File: src/rtl/blinker_pkg.sv
// Shared definitions for the push-button blinker: pattern mode encodings and a clog2 helper.
// Latency: n/a (types and constants only); backpressure: n/a.
package blinker_pkg;

    typedef enum logic [1:0] {
        MODE_BLINK  = 2'd0,
        MODE_ALT    = 2'd1,
        MODE_WALK   = 2'd2,
        MODE_BOUNCE = 2'd3
    } mode_e;

    function automatic int clog2(input longint value);
        int r;
        r = 0;
        while ((longint'(1) << r) < value) begin
            r = r + 1;
        end
        return r;
    endfunction

endpackage

File: src/rtl/pb_debounce.sv
// One push button: 2-flop synchroniser followed by a consecutive-stable-cycles debouncer.
// Latency: 2 + DEBOUNCE_CYC cycles from raw edge to pb_db; backpressure: none.
module pb_debounce
    import blinker_pkg::*;
#(
    parameter int DEBOUNCE_CYC = 500000
) (
    input  logic OSC_FPGA,
    input  logic RST,
    input  logic pb_raw,
    output logic pb_db
);

    localparam int DW = (clog2(DEBOUNCE_CYC) < 1) ? 1 : clog2(DEBOUNCE_CYC);

    logic          sync1_q;
    logic          sync2_q;
    logic          db_q;
    logic          db_d;
    logic [DW-1:0] cnt_q;
    logic [DW-1:0] cnt_d;

    // Counter only runs while the synchronised level disagrees with db; any agreement clears it.
    always_comb begin
        db_d  = db_q;
        cnt_d = '0;
        if (sync2_q != db_q) begin
            if (cnt_q == DW'(DEBOUNCE_CYC - 1)) begin
                db_d = sync2_q;
            end else begin
                cnt_d = cnt_q + DW'(1);
            end
        end
    end

    always_ff @(posedge OSC_FPGA) begin
        if (RST) begin
            sync1_q <= 1'b0;
            sync2_q <= 1'b0;
            db_q    <= 1'b0;
            cnt_q   <= '0;
        end else begin
            sync1_q <= pb_raw;
            sync2_q <= sync1_q;
            db_q    <= db_d;
            cnt_q   <= cnt_d;
        end
    end

    assign pb_db = db_q;

endmodule

File: src/rtl/updown_blinker_multi.sv
// Multi-LED blinker: debounced up/down buttons step a power-of-two blink rate, chord cycles pattern mode.
// Latency: 1 cycle from debounced button change to RATE/MODE/LED reload; backpressure: none.
module updown_blinker_multi
    import blinker_pkg::*;
#(
    parameter  int N_LED        = 2,
    parameter  int BASE_DIV     = 25000000,
    parameter  int N_RATES      = 4,
    parameter  int RATE_INIT    = 1,
    parameter  int DEBOUNCE_CYC = 500000,
    localparam int RW           = (clog2(N_RATES) < 1) ? 1 : clog2(N_RATES)
) (
    input  logic             OSC_FPGA,
    input  logic             RST,
    input  logic [1:0]       PB,
    output logic [N_LED-1:0] LED,
    output logic [1:0]       MODE,
    output logic [RW-1:0]    RATE
);

    localparam int CW = clog2(BASE_DIV) + N_RATES - 1;

    logic [1:0]       db;
    logic [1:0]       db_q;
    logic [1:0]       db_d;
    logic [RW-1:0]    rate_q;
    logic [RW-1:0]    rate_d;
    mode_e            mode_q;
    mode_e            mode_d;
    logic [CW-1:0]    cnt_q;
    logic [CW-1:0]    cnt_d;
    logic [N_LED-1:0] led_q;
    logic [N_LED-1:0] led_d;
    logic             dir_up_q;
    logic             dir_up_d;

    logic [CW:0]      hp;
    logic             tick;
    logic             chord;
    logic             up_ev;
    logic             dn_ev;
    logic [N_LED-1:0] step_led;
    logic             step_dir;
    logic             go_up;

    pb_debounce #(.DEBOUNCE_CYC(DEBOUNCE_CYC)) u_db_dn (
        .OSC_FPGA (OSC_FPGA),
        .RST      (RST),
        .pb_raw   (PB[0]),
        .pb_db    (db[0])
    );

    pb_debounce #(.DEBOUNCE_CYC(DEBOUNCE_CYC)) u_db_up (
        .OSC_FPGA (OSC_FPGA),
        .RST      (RST),
        .pb_raw   (PB[1]),
        .pb_db    (db[1])
    );

    function automatic logic [N_LED-1:0] init_pattern(input mode_e m);
        logic [N_LED-1:0] p;
        p = '0;
        case (m)
            MODE_ALT: begin
                for (int i = 0; i < N_LED; i++) begin
                    if (i % 2 == 0) p[i] = 1'b1;
                end
            end
            MODE_WALK, MODE_BOUNCE: p[0] = 1'b1;
            default: p = '0;
        endcase
        return p;
    endfunction

    // One extra bit so BASE_DIV << (N_RATES-1) itself is representable; cnt only reaches HP-1.
    assign hp    = (CW + 1)'(BASE_DIV) << rate_q;
    assign tick  = ({1'b0, cnt_q} == (hp - (CW + 1)'(1)));
    assign chord = (db == 2'b11) && (db_q != 2'b11);
    assign up_ev = db[1] && !db_q[1] && !db[0];
    assign dn_ev = db[0] && !db_q[0] && !db[1];

    always_comb begin
        step_led = led_q;
        step_dir = dir_up_q;
        go_up    = 1'b0;
        case (mode_q)
            MODE_BLINK, MODE_ALT: step_led = ~led_q;
            MODE_WALK: begin
                for (int i = 0; i < N_LED; i++) begin
                    step_led[i] = led_q[(i + N_LED - 1) % N_LED];
                end
            end
            MODE_BOUNCE: begin
                // Reverse at an end on the same tick so the end LED is not shown twice.
                if (N_LED > 1) begin
                    go_up    = dir_up_q ? !led_q[N_LED-1] : led_q[0];
                    step_led = go_up ? (led_q << 1) : (led_q >> 1);
                    step_dir = go_up;
                end
            end
            default: step_led = led_q;
        endcase
    end

    always_comb begin
        db_d     = db;
        rate_d   = rate_q;
        mode_d   = mode_q;
        cnt_d    = tick ? '0 : cnt_q + CW'(1);
        led_d    = tick ? step_led : led_q;
        dir_up_d = tick ? step_dir : dir_up_q;
        if (chord) begin
            mode_d   = mode_e'(mode_q + 2'd1);
            cnt_d    = '0;
            led_d    = init_pattern(mode_d);
            dir_up_d = 1'b1;
        end else if (up_ev && (rate_q != '0)) begin
            rate_d   = rate_q - RW'(1);
            cnt_d    = '0;
            led_d    = led_q;
            dir_up_d = dir_up_q;
        end else if (dn_ev && (rate_q != RW'(N_RATES - 1))) begin
            rate_d   = rate_q + RW'(1);
            cnt_d    = '0;
            led_d    = led_q;
            dir_up_d = dir_up_q;
        end
    end

    always_ff @(posedge OSC_FPGA) begin
        if (RST) begin
            db_q     <= '0;
            rate_q   <= RW'(RATE_INIT);
            mode_q   <= MODE_BLINK;
            cnt_q    <= '0;
            led_q    <= '0;
            dir_up_q <= 1'b1;
        end else begin
            db_q     <= db_d;
            rate_q   <= rate_d;
            mode_q   <= mode_d;
            cnt_q    <= cnt_d;
            led_q    <= led_d;
            dir_up_q <= dir_up_d;
        end
    end

    assign LED  = led_q;
    assign MODE = mode_q;
    assign RATE = rate_q;

endmodule
File: config.mk
export PLATFORM = asap7
export DESIGN_NAME = updown_blinker_multi
export DESIGN_NICKNAME = d
export VERILOG_FILES = /design/src/rtl/blinker_pkg.sv /design/src/rtl/pb_debounce.sv /design/src/rtl/updown_blinker_multi.sv
export SDC_FILE = /design/constraint.sdc
export NUM_CORES = 1
export LEC_CHECK = 0
export BUFFER_PORTS_ARGS = -buffer_cell BUFx3_ASAP7_75t_R
export CAP_MARGIN = 5
export CORE_MARGIN = 2
export CORE_UTILIZATION = 55
export CORNER = BC
export DETAILED_ROUTE_END_ITERATION = 8
export PLACE_DENSITY = 0.7
export SETUP_SLACK_MARGIN = 30.0
export SYNTH_ARGS = -nofsm -noshare
export SYNTH_HDL_FRONTEND = slang
export SYNTH_HIERARCHICAL = 1
export SYNTH_MINIMUM_KEEP_SIZE = 0
export SYNTH_SLANG_ARGS = --single-unit
export TNS_END_PERCENT = 10
File: constraint.sdc
# times in ps, capacitances in fF
create_clock -name OSC_FPGA -period 460 [get_ports OSC_FPGA]
set_clock_uncertainty 10 [all_clocks]
set_input_delay 46 -clock OSC_FPGA [delete_from_list [all_inputs] [get_ports OSC_FPGA]]
set_output_delay 46 -clock OSC_FPGA [all_outputs]
set_load 10 [all_outputs]
==> results of run 1 <==
## critical path: cells and delay by family, from the launching register on
family / cells / cell delay [ps]
and+or+nand+nor: 3 / 93
buffers and inverters: 1 / 33
AOI/OAI and AO/OA: 3 / 112
DFF: 1 / 68
## logic make-up after synthesis
family,after synthesis
simple gates,212
flops,81
compound gates,70
buf+inv,48
xor+xnor,17
fa+ha+maj,1
## registers in the layout (all words and copies together), names as in the netlist, 2 cells and up
signal and flops:
cnt_q 28, LED 2, db_q 2, u_db_dn/cnt_q 19, MODE 2, u_db_up/cnt_q 19
RATE 2
## power groups by stage
| stage | sequential, mW | combinational, mW | clock (mW) |
|---|---|---|---|
| after floorplan | 0.278 | 0.00789 | 0 |
| after global placement | 0.278 | 0.00900 | 0 |
| after detailed placement | 0.278 | 0.00907 | 0 |
| after CTS | 0.267 | 0.00964 | 0.163 |
| after global routing | 0.267 | 0.0101 | 0.172 |
| final | 0.267 | 0.00950 | 0.161 |
## layer usage
metal,GRT usage (%),part of all wire [%]
M3,9.98,48
M2,12.5,45
M5,1.95,2.3
M4,1.17,4.6
M6,0,0
M7,0,0
## layout make-up
type / count / area [µm²]
clock buffer: 13 / 1.31
clock inverter: 3 / 0.248
fill: 522 / 40.5
inverter: 33 / 1.46
multi-input combinational: 300 / 31.1
sequential: 81 / 23.6
tap: 74 / 2.16
timing repair buffer: 12 / 1.01
## worst max-delay path by stage
stage                 to      from
2_1_floorplan  cnt_q[27]  cnt_q[0]
3_3_place_gp   cnt_q[13]   RATE[0]
3_5_place_dp   cnt_q[13]   RATE[0]
4_1_cts        cnt_q[13]   RATE[0]
5_1_grt        cnt_q[13]   RATE[0]
6_report       cnt_q[13]   RATE[0]
## cells in the final DEF (no fill, tap or decap), drive strengths merged
cell type,Yosys,routed
DFFHQN,81,81
AND3,42,42
NAND2,39,39
INV,33,36
OR3,31,31
AND2,27,27
OAI21,25,25
BUF,15,25
OR2,24,24
OA211,19,19
NOR2,13,13
OR5,13,13
OR4,13,13
XOR2,11,11
OA21,7,7
AO21,7,7
XNOR2,6,6
OA31,4,4
AND4,4,4
NOR3,4,4
AOI211,3,3
AO32,2,2
AOI21,2,2
AND5,2,2
MAJ,1,1
OAI22,1,1
## cell usage after synthesis (2+ instances only)
cell type	count	area share (%)
OR5x1	13	2.6
AND2x2	26	4.0
AND5x1	2	0.41
BUFx6f	2	0.51
OR3x1	28	4.3
BUFx3	6	0.91
NAND2x1	39	5.9
NOR2x1	13	2.0
AOI21x1	2	0.41
OAI21x1	25	5.1
XOR2x2	11	3.1
BUFx2	7	0.89
AO32x1	2	0.41
OA21x2	7	1.2
OR3x4	2	0.46
OA211x2	19	3.9
AND3x1	42	6.4
AO21x1	7	1.1
OR2x4	2	0.41
OA31x2	4	1.5
XNOR2x2	6	1.7
OR2x2	22	3.3
OR4x1	9	1.6
INVx1	32	2.4
AND4x1	4	0.71
OR4x2	4	0.81
AOI211x1	3	0.91
NOR3x1	4	1.1
DFFHQNx1	81	41
## metrics by stage
step / utilization (%) / total power [mW]
finish: 60.1 / 0.438
global route: 60.1 / 0.449
CTS: 60.1 / 0.440
detailed placement: 58.3 / 0.287
global placement: 58.3 / 0.287
floorplan: - / 0.285
## what timing repair did
| action | 4_1_cts | 5_1_grt |
|---|---|---|
| endpoints found under the hold margin | 5 | 0 |
| setup buffers | 0 | 0 |
| hold buffers | 3 | 0 |
==> flow_summary.json, run 1 <==
{
  "postSynthAreaPerCell_um2": 0.134,
  "nets": 441,
  "crit_arrival_ps": 356,
  "hold-worst-slack_ps": 7.62,
  "cts_resized": 0,
  "max_stage_delay_ps": 68,
  "design_area_um2": 60.9,
  "start_util_pct": 56.7,
  "setup_viol": 0,
  "finalCritPeriodShare_pct": 69.6,
  "slew_headroom_pct": 56.7,
  "routed_wl_um": 834,
  "synth_xor_area_share_pct": 4.74,
  "wl_per_cell_um": 1.62,
  "dp_hpwl_um": 616,
  "p_clk_share_pct": 36.8,
  "grt_pass1_wl_um": 1410,
  "power.leakage_nw": 38.0,
  "cap_violations": 0,
  "placed_cell_area_um2": 59.2,
  "powerDensity_nw_per_um2": 7180,
  "worstReg2RegEnd": "cnt_q[13]",
  "startpoint_type": "flop",
  "hp-start": "PB[0]",
  "dp_cells": 497,
  "rows": 37,
  "synth-seq-cells": 81,
  "hold_path_depth": 3,
  "core_um2": 101,
  "rr_worst_depth": 7,
  "m2_length_um": 376,
  "drive_gt1_share_pct": 30.5,
  "crit_chain": "INVx1 > OA211x2 > OR4x1 > AOI211x1 > NAND2x1 > AND3x1 > OA211x2",
  "clkSinkCount": 81,
  "cts_tree": "done",
  "cts-root-buf": "BUFx2",
  "hold_viol": 0,
  "grt_pass1_vias": 3250,
  "gp_congestion": 0.532,
  "clkTransAtPathRegs_ps": 30,
  "vias": 3559,
  "drc_errors": 0,
  "vdd_ir_drop_max_v": 0.00211,
  "route.detailed.vias_per_inst": 6.90,
  "ys.flop_type": "DFFHQNx1",
  "critical_path_class": "flop to flop",
  "syn2layout_area_growth_pct": 5.90,
  "io_buffer_count": 9,
  "synthAdderAreaFrac_pct": 0.228,
  "min_path_type": "input pin to flop",
  "cts_max_level": 3,
  "maxSlewViolCount": 0,
  "die-area_um2": 202,
  "n_antenna_cell": 0,
  "grt_max_degree": 28,
  "outcome": "complete, no violations",
  "yosys.area_share.simple_pct": 34.4,
  "switching_share_pct": 22.8,
  "postSynthCellCount": 429,
  "rsz0062_at_grt": "false",
  "grt_usage_pct": 5.25,
  "clkLatencyLatePin_ps": 48,
  "layout_setup_ws_ps": 140,
  "cp.required_ps": 496,
  "drt_iter0_drc": 81,
  "intPower_uw": 338,
  "ant_nets": 0,
  "die_height_um": 14.2,
  "r2r-start": "RATE[0]",
  "comb_power_share_pct": 2.2,
  "cts_max_path_buffers": 2,
  "place_ws_ps": 134,
  "cts_buffers": 9,
  "yosysWarnings": 34,
  "clock.fmax_ghz": 3.13,
  "tns_ps": 0,
  "synthDistinctLibCells": 34,
  "path_common_cell": "OA211x2",
  "final.min_clock_period_ps": 320,
  "dr.pass1.iters": 2,
  "die_w_um": 14.2,
  "synth_compound_area_share_pct": 14.7,
  "seqPwrFrac_pct": 61.0,
  "critPathMaxFanout": 27,
  "wl_m4_um": 38,
  "critPathCaptureType": "flop",
  "rrSetupSlack_ps": 140,
  "min_to": "u_db_dn/sync1_q",
  "dr_wl_m3_um": 399,
  "synthesis.area_um2": 57.5,
  "synth_fp_nets": 433,
  "synthArstFlopShare_pct": 0,
  "crit_path_top_delay_cell": "DFFHQNx1",
  "grt_overflow": 0,
  "p_sw_uw": 99.8,
  "tightestPinTransition_ps": 139,
  "synth_comb_area_leader": "simple AND/OR/NAND/NOR gates",
  "io_pins": 10,
  "ys_seq_area_share_pct": 41.1,
  "final_cells": 516
}
(Power assumes the default switching activity.)
==> run 2: changes to the inputs <==
--- a/config.mk
+++ b/config.mk
@@ -5,13 +5,14 @@
 export SDC_FILE = /design/constraint.sdc
 export NUM_CORES = 1
 export LEC_CHECK = 0
+export ABC_AREA = 1
 export BUFFER_PORTS_ARGS = -buffer_cell BUFx3_ASAP7_75t_R
 export CAP_MARGIN = 5
 export CORE_MARGIN = 2
 export CORE_UTILIZATION = 55
 export CORNER = BC
 export DETAILED_ROUTE_END_ITERATION = 8
-export PLACE_DENSITY = 0.7
+export PLACE_DENSITY = 0.72
 export SETUP_SLACK_MARGIN = 30.0
 export SYNTH_ARGS = -nofsm -noshare
 export SYNTH_HDL_FRONTEND = slang
==> constraint.sdc (replaced) <==
# times in ps, capacitances in fF
create_clock -name OSC_FPGA -period 285 [get_ports OSC_FPGA]
set_clock_uncertainty 10 [all_clocks]
set_input_delay 28.5 -clock OSC_FPGA [delete_from_list [all_inputs] [get_ports OSC_FPGA]]
set_output_delay 28.5 -clock OSC_FPGA [all_outputs]
set_load 10 [all_outputs]
==> run 2 against run 1 <==
Combinational power rose to 2.5 times the previous value. Fmax rose by 29%. Critical path depth is 1 higher. Synthesized cell count rose by 26%. Worst hold slack got worse by 3.7 ps. Critical path type unchanged. Largest cell class unchanged.
==> flow_summary.json, run 2 <==
{
  "routed_wl_um": 988,
  "design_area_um2": 75.3,
  "powerDensity_nw_per_um2": 10500,
  "r2r-start": "cnt_q[0]",
  "wl_per_cell_um": 1.52,
  "m2_usage_pct": 12.2,
  "tightestPinTransition_ps": 147,
  "vias": 4045,
  "grt_overflow": 0,
  "cts-root-buf": "BUFx4",
  "drive_gt1_share_pct": 22.5,
  "synthArstFlopShare_pct": 0,
  "die-area_um2": 233,
  "cts_max_path_buffers": 2,
  "clkSinkCount": 81,
  "setup_viol": 0,
  "cap_violations": 0,
  "clkLatencyLatePin_ps": 47,
  "rsz0062_at_grt": "true",
  "power.leakage_nw": 45.7,
  "crit_arrival_ps": 277,
  "largest_reg_flops": 28,
  "yosysWarnings": 34,
  "post-synth-top-area-cell": "DFFHQNx1",
  "hold-worst-slack_ps": 3.89,
  "critPathCaptureType": "flop",
  "postSynthAreaPerCell_um2": 0.130,
  "p_clk_share_pct": 42.4,
  "cp.required_ps": 315,
  "n_antenna_cell": 0,
  "cts_buffers": 9,
  "yosysMostFrequentCell": "NOR2x1",
  "slew_headroom_pct": 54.2,
  "dr.pass1.iters": 2,
  "hold_viol": 0,
  "m3_usage_pct": 11.2,
  "drc_errors": 0,
  "finalCritPeriodShare_pct": 87.0,
  "place_ws_ps": 25.9,
  "placed_cell_area_um2": 72.3,
  "critical_path_class": "flop to flop",
  "switching_share_pct": 21.4,
  "die_height_um": 15.3,
  "drt_iter0_drc": 83,
  "route.detailed.vias_per_inst": 6.20,
  "ant_nets": 0,
  "grt_pass1_wl_um": 1690,
  "synthesis.area_um2": 70.0,
  "rows": 41,
  "maxSlewViolCount": 0,
  "synth-seq-cells": 81,
  "hp-start": "PB[0]",
  "final_cells": 652,
  "intPower_uw": 621,
  "synth.top_cell.area_share_pct": 33.8,
  "regMostFlops": "cnt_q",
  "die_w_um": 15.3,
  "core_um2": 124,
  "synth_fp_nets": 544,
  "yosys-top-cells-count": "94 x NOR2x1, 81 x DFFHQNx1, 71 x INVx1, 67 x NAND2x1, 24 x AOI21x1",
  "p_sw_uw": 169,
  "clkTransAtPathRegs_ps": 19,
  "grt_max_degree": 18,
  "nets": 569,
  "postSynthCellCount": 540,
  "outcome": "complete, no violations",
  "cts_tree": "done",
  "top_regs": "cnt_q: 28 flops, u_db_dn/cnt_q: 19 flops, u_db_up/cnt_q: 19 flops",
  "grt_pass1_vias": 3925,
  "gp_congestion": 0.536,
  "io_buffer_count": 9,
  "busiest_layer": "M2",
  "ys_seq_area_share_pct": 33.8,
  "final_common_cell": "NOR2x1",
  "io_pins": 10,
  "layout_common_cells": "94 x NOR2x1, 80 x DFFHQNx1, 71 x INVx1",
  "cts_max_level": 3,
  "dp_hpwl_um": 761,
  "startpoint_type": "flop",
  "final.min_clock_period_ps": 248,
  "grt_util_m4_pct": 1.23,
  "min_path_type": "input pin to flop",
  "dp_cells": 626,
  "synthDistinctLibCells": 36,
  "p_total_uw": 790,
  "startpoint": "cnt_q[0]",
  "start_util_pct": 56.6,
  "syn2layout_area_growth_pct": 7.58,
  "synthTopCellsByArea": "DFFHQNx1 34%, NOR2x1 12%, NAND2x1 8.4%",
  "utilization_pct": 60.8,
  "tns_ps": 0,
  "layout_setup_ws_ps": 37.1,
  "seqPwrFrac_pct": 54.6,
  "ys.flop_type": "DFFHQNx1",
  "vdd_ir_drop_max_v": 0.00602,
  "grt_usage_pct": 5.48,
  "comb_power_share_pct": 3.0,
  "clock.fmax_ghz": 4.03,
  "critPathMaxFanout": 6,
  "fill_cells": 659
}
[run 2: changes by cell type in the layout (fill, tap and decap cells not counted), moves of 22 or more]
cell	change
NOR2x1	+81
INVx1	+39
NAND2x1	+28
OR3x1	-27
AND3x1	-23
AOI21x1	+22
[run 2: final cells by class]
class / count / area, µm² / share of cell area (%)
Inverter: 78 / 3.70 / 4.92
Tap cell: 82 / 2.39 / 3.18
Clock buffer: 14 / 1.97 / 2.61
Timing Repair Buffer: 22 / 1.95 / 2.59
Clock inverter: 2 / 0.175 / 0.232
Multi-Input combinational cell: 373 / 41.5 / 55.1
Sequential cell: 81 / 23.6 / 31.4
[run 2: layer usage]
| layer | part of all wire (%) | wire, µm |
|---|---|---|
| M2 | 44 | 438 |
| M3 | 50 | 494 |
| M4 | 3.4 | 34 |
| M5 | 2.1 | 21 |
| M6 | 0 | 0 |
| M7 | 0 | 0 |
[run 2: worst max-delay path, stage by stage, from the launching register on]
cell	delay, ps
DFFHQNx1	53
NOR2x2	22
AND4x1	27
NAND2x1	26
NOR2x2	21
NAND2x1	27
NOR2x1	16
NAND2x1	14
AND3x2	22
[run 2: worst paths after layout]
check	depth (start not counted)	endpoint	slack, ps
setup / recovery	8	cnt_q[23]	37
hold / removal	4	u_db_dn/sync1_q	4
setup reg to reg	8	cnt_q[23]	37
hold reg to reg	1	u_db_up/sync2_q	23
[run 2: what timing repair did]
| item | in CTS | in global routing |
|---|---|---|
| hold endpoints to repair | 10 | 0 |
| pin swaps | 0 | 2 |
| hold buffers | 6 | 0 |
| setup endpoints to repair | 1 | 13 |
| setup buffers | 0 | 4 |
| resized for setup | 1 | 0 |
[run 2: cell families after synthesis]
group | share of synthesized area (%)
flip-flops | 33.8
AND/OR/NAND/NOR | 40.4
AO/OA/AOI/OAI | 12.5
buffers and inverters | 7.00
XOR/XNOR | 6.42
[run 2: power groups by stage]
stage                     clock (mW)  combinational [mW]  sequential [mW]
after floorplan                    0              0.0192            0.447
after global placement             0              0.0203            0.448
after detailed placement           0              0.0205            0.448
after CTS                      0.340              0.0224            0.431
after global routing           0.353              0.0250            0.431
final                          0.335              0.0239            0.431
==> run 3: changes to the inputs <==
--- a/config.mk
+++ b/config.mk
@@ -9,10 +9,10 @@
 export BUFFER_PORTS_ARGS = -buffer_cell BUFx3_ASAP7_75t_R
 export CAP_MARGIN = 5
 export CORE_MARGIN = 2
-export CORE_UTILIZATION = 55
+export CORE_UTILIZATION = 57
 export CORNER = BC
 export DETAILED_ROUTE_END_ITERATION = 8
-export PLACE_DENSITY = 0.72
+export PLACE_DENSITY = 0.75
 export SETUP_SLACK_MARGIN = 30.0
 export SYNTH_ARGS = -nofsm -noshare
 export SYNTH_HDL_FRONTEND = slang
==> run 3 against run 2 <==
Fmax is 1.5% lower. Worst hold slack worse by 0.48 ps. Sequential power hardly changed. Non-clock buffer count fell by 1. Total power is 6.2% lower. Cell count down 0.61%. Sequential cell count unchanged. Combinational power fell by 8.4%. Clock power decreased by 14%. Highest routed layer unchanged.
==> flow_summary.json, run 3 (same netlist as run 2, synthesis figures left out) <==
{
  "cp.required_ps": 315,
  "top_regs": "cnt_q: 28 flops, u_db_dn/cnt_q: 19 flops, u_db_up/cnt_q: 19 flops",
  "cts-root-buf": "BUFx4",
  "hold_viol": 0,
  "slew_headroom_pct": 54.8,
  "crit_arrival_ps": 281,
  "maxSlewViolCount": 0,
  "min_path_type": "input pin to flop",
  "regMostFlops": "cnt_q",
  "n_antenna_cell": 0,
  "grt_pass1_vias": 3954,
  "wl_per_cell_um": 1.54,
  "finalCritPeriodShare_pct": 88.3,
  "drive_gt1_share_pct": 22.5,
  "cts_max_path_buffers": 2,
  "dp_hpwl_um": 767,
  "clock.fmax_ghz": 3.97,
  "die_height_um": 15.1,
  "outcome": "complete, no violations",
  "drt_iter0_drc": 51,
  "cts_max_level": 3,
  "tns_ps": 0,
  "core_um2": 119,
  "route.detailed.vias_per_inst": 6.17,
  "rows": 40,
  "nets": 568,
  "dr.pass1.iters": 2,
  "start_util_pct": 58.8,
  "utilization_pct": 62.8,
  "gp_congestion": 0.528,
  "final_common_cell": "NOR2x1",
  "die-area_um2": 227,
  "io_pins": 10,
  "largest_reg_flops": 28,
  "grt_pass1_wl_um": 1720,
  "powerDensity_nw_per_um2": 9920,
  "clkSinkCount": 81,
  "cts_tree": "done",
  "die_w_um": 15.1,
  "setup_viol": 0,
  "vdd_ir_drop_max_v": 0.00567,
  "fill_cells": 651,
  "grt_max_degree": 18,
  "critPathCaptureType": "flop",
  "final.min_clock_period_ps": 252,
  "clkLatencyLatePin_ps": 48,
  "vias": 4000,
  "tightestPinTransition_ps": 145,
  "grt_usage_pct": 5.62,
  "routed_wl_um": 996,
  "power.leakage_nw": 45.4,
  "layout_common_cells": "94 x NOR2x1, 78 x DFFHQNx1, 71 x INVx1",
  "io_buffer_count": 9,
  "cap_violations": 0,
  "rsz0062_at_grt": "true",
  "drc_errors": 0,
  "syn2layout_area_growth_pct": 6.75,
  "multi_input_area_um2": 41.5,
  "critical_path_class": "flop to flop",
  "startpoint_type": "flop",
  "critPathMaxFanout": 11,
  "seqCellArea_um2": 23.7,
  "ant_nets": 0,
  "clkTransAtPathRegs_ps": 20,
  "cts_buffers": 9,
  "grt_overflow": 0
}
-- run 3: cell count changes in the layout (fill, tap and decap cells not counted) --
cell,change
DFFHQNx1,-2
DFFHQNx2,+2
BUFx2,-1
BUFx24,-1
BUFx6f,-1
INVx5,+1
-- run 3: repair_timing --
action                                 CTS  global route
setup endpoints to repair               13            14
gates cloned                             0             0
setup buffers                            1             2
endpoints found under the hold margin   10             0
hold buffers                             6             0
pin swaps                                0             2
resized for setup                        2             1
-- run 3: metrics by stage --
step	std cells	setup slack, ps	hold slack [ps]	total power [mW]	instance area, µm²
5_1_grt	648	25.7	0.0789	0.760	74.7
3_3_place_gp	624	25.4	23.1	0.468	72.2
2_1_floorplan	540	42.3	13.7	0.467	70.0
4_1_cts	646	34.3	1.36	0.746	74.5
3_5_place_dp	624	21.5	23.1	0.468	72.2
6_report	648	33.4	3.41	0.741	74.7
-- run 3: cell type report --
type                            count  share of cell area (%)
Tap cell                           80                    3.12
Sequential cell                    81                    31.7
Clock buffer                       12                    1.95
Timing Repair Buffer               21                    2.42
Inverter                           78                    4.96
Multi-Input combinational cell    373                    55.5
Clock inverter                      3                   0.371
-- run 3: where the power goes --
| part | internal, mW | switching, mW | leakage [nW] | total, mW |
|---|---|---|---|---|
| combinational | 0.00856 | 0.0133 | 30.7 | 0.0219 |
| sequential | 0.428 | 0.00278 | 13.4 | 0.431 |
| clock | 0.135 | 0.153 | 1.40 | 0.288 |
-- run 3: worst paths after layout --
path,from,end,slack (ps),depth (start not counted)
hold reg to reg,u_db_up/sync1_q,u_db_up/sync2_q,23,1
setup / recovery,RATE[1],cnt_q[23],33,10
setup reg to reg,RATE[1],cnt_q[23],33,10
hold / removal,PB[1],u_db_up/sync1_q,3,4
-- run 3: layer usage --
| metal | track usage [%] | routed length, µm |
|---|---|---|
| M2 | 12.3 | 426 |
| M3 | 11.5 | 505 |
| M4 | 1.47 | 42 |
| M5 | 1.89 | 21 |
| M6 | 0 | 0 |
| M7 | 0 | 0 |
-- run 3: critical path: stages (launching register included) --
cell and delay [ps]:
DFFHQNx2 60, NAND2x2 27, INVx2 11, OAI21x1 12
NOR2x1 9, NAND2x1 14, NOR2x2 13, NAND2x2 16
NAND2x2 20, INVx4 21, AND3x2 23
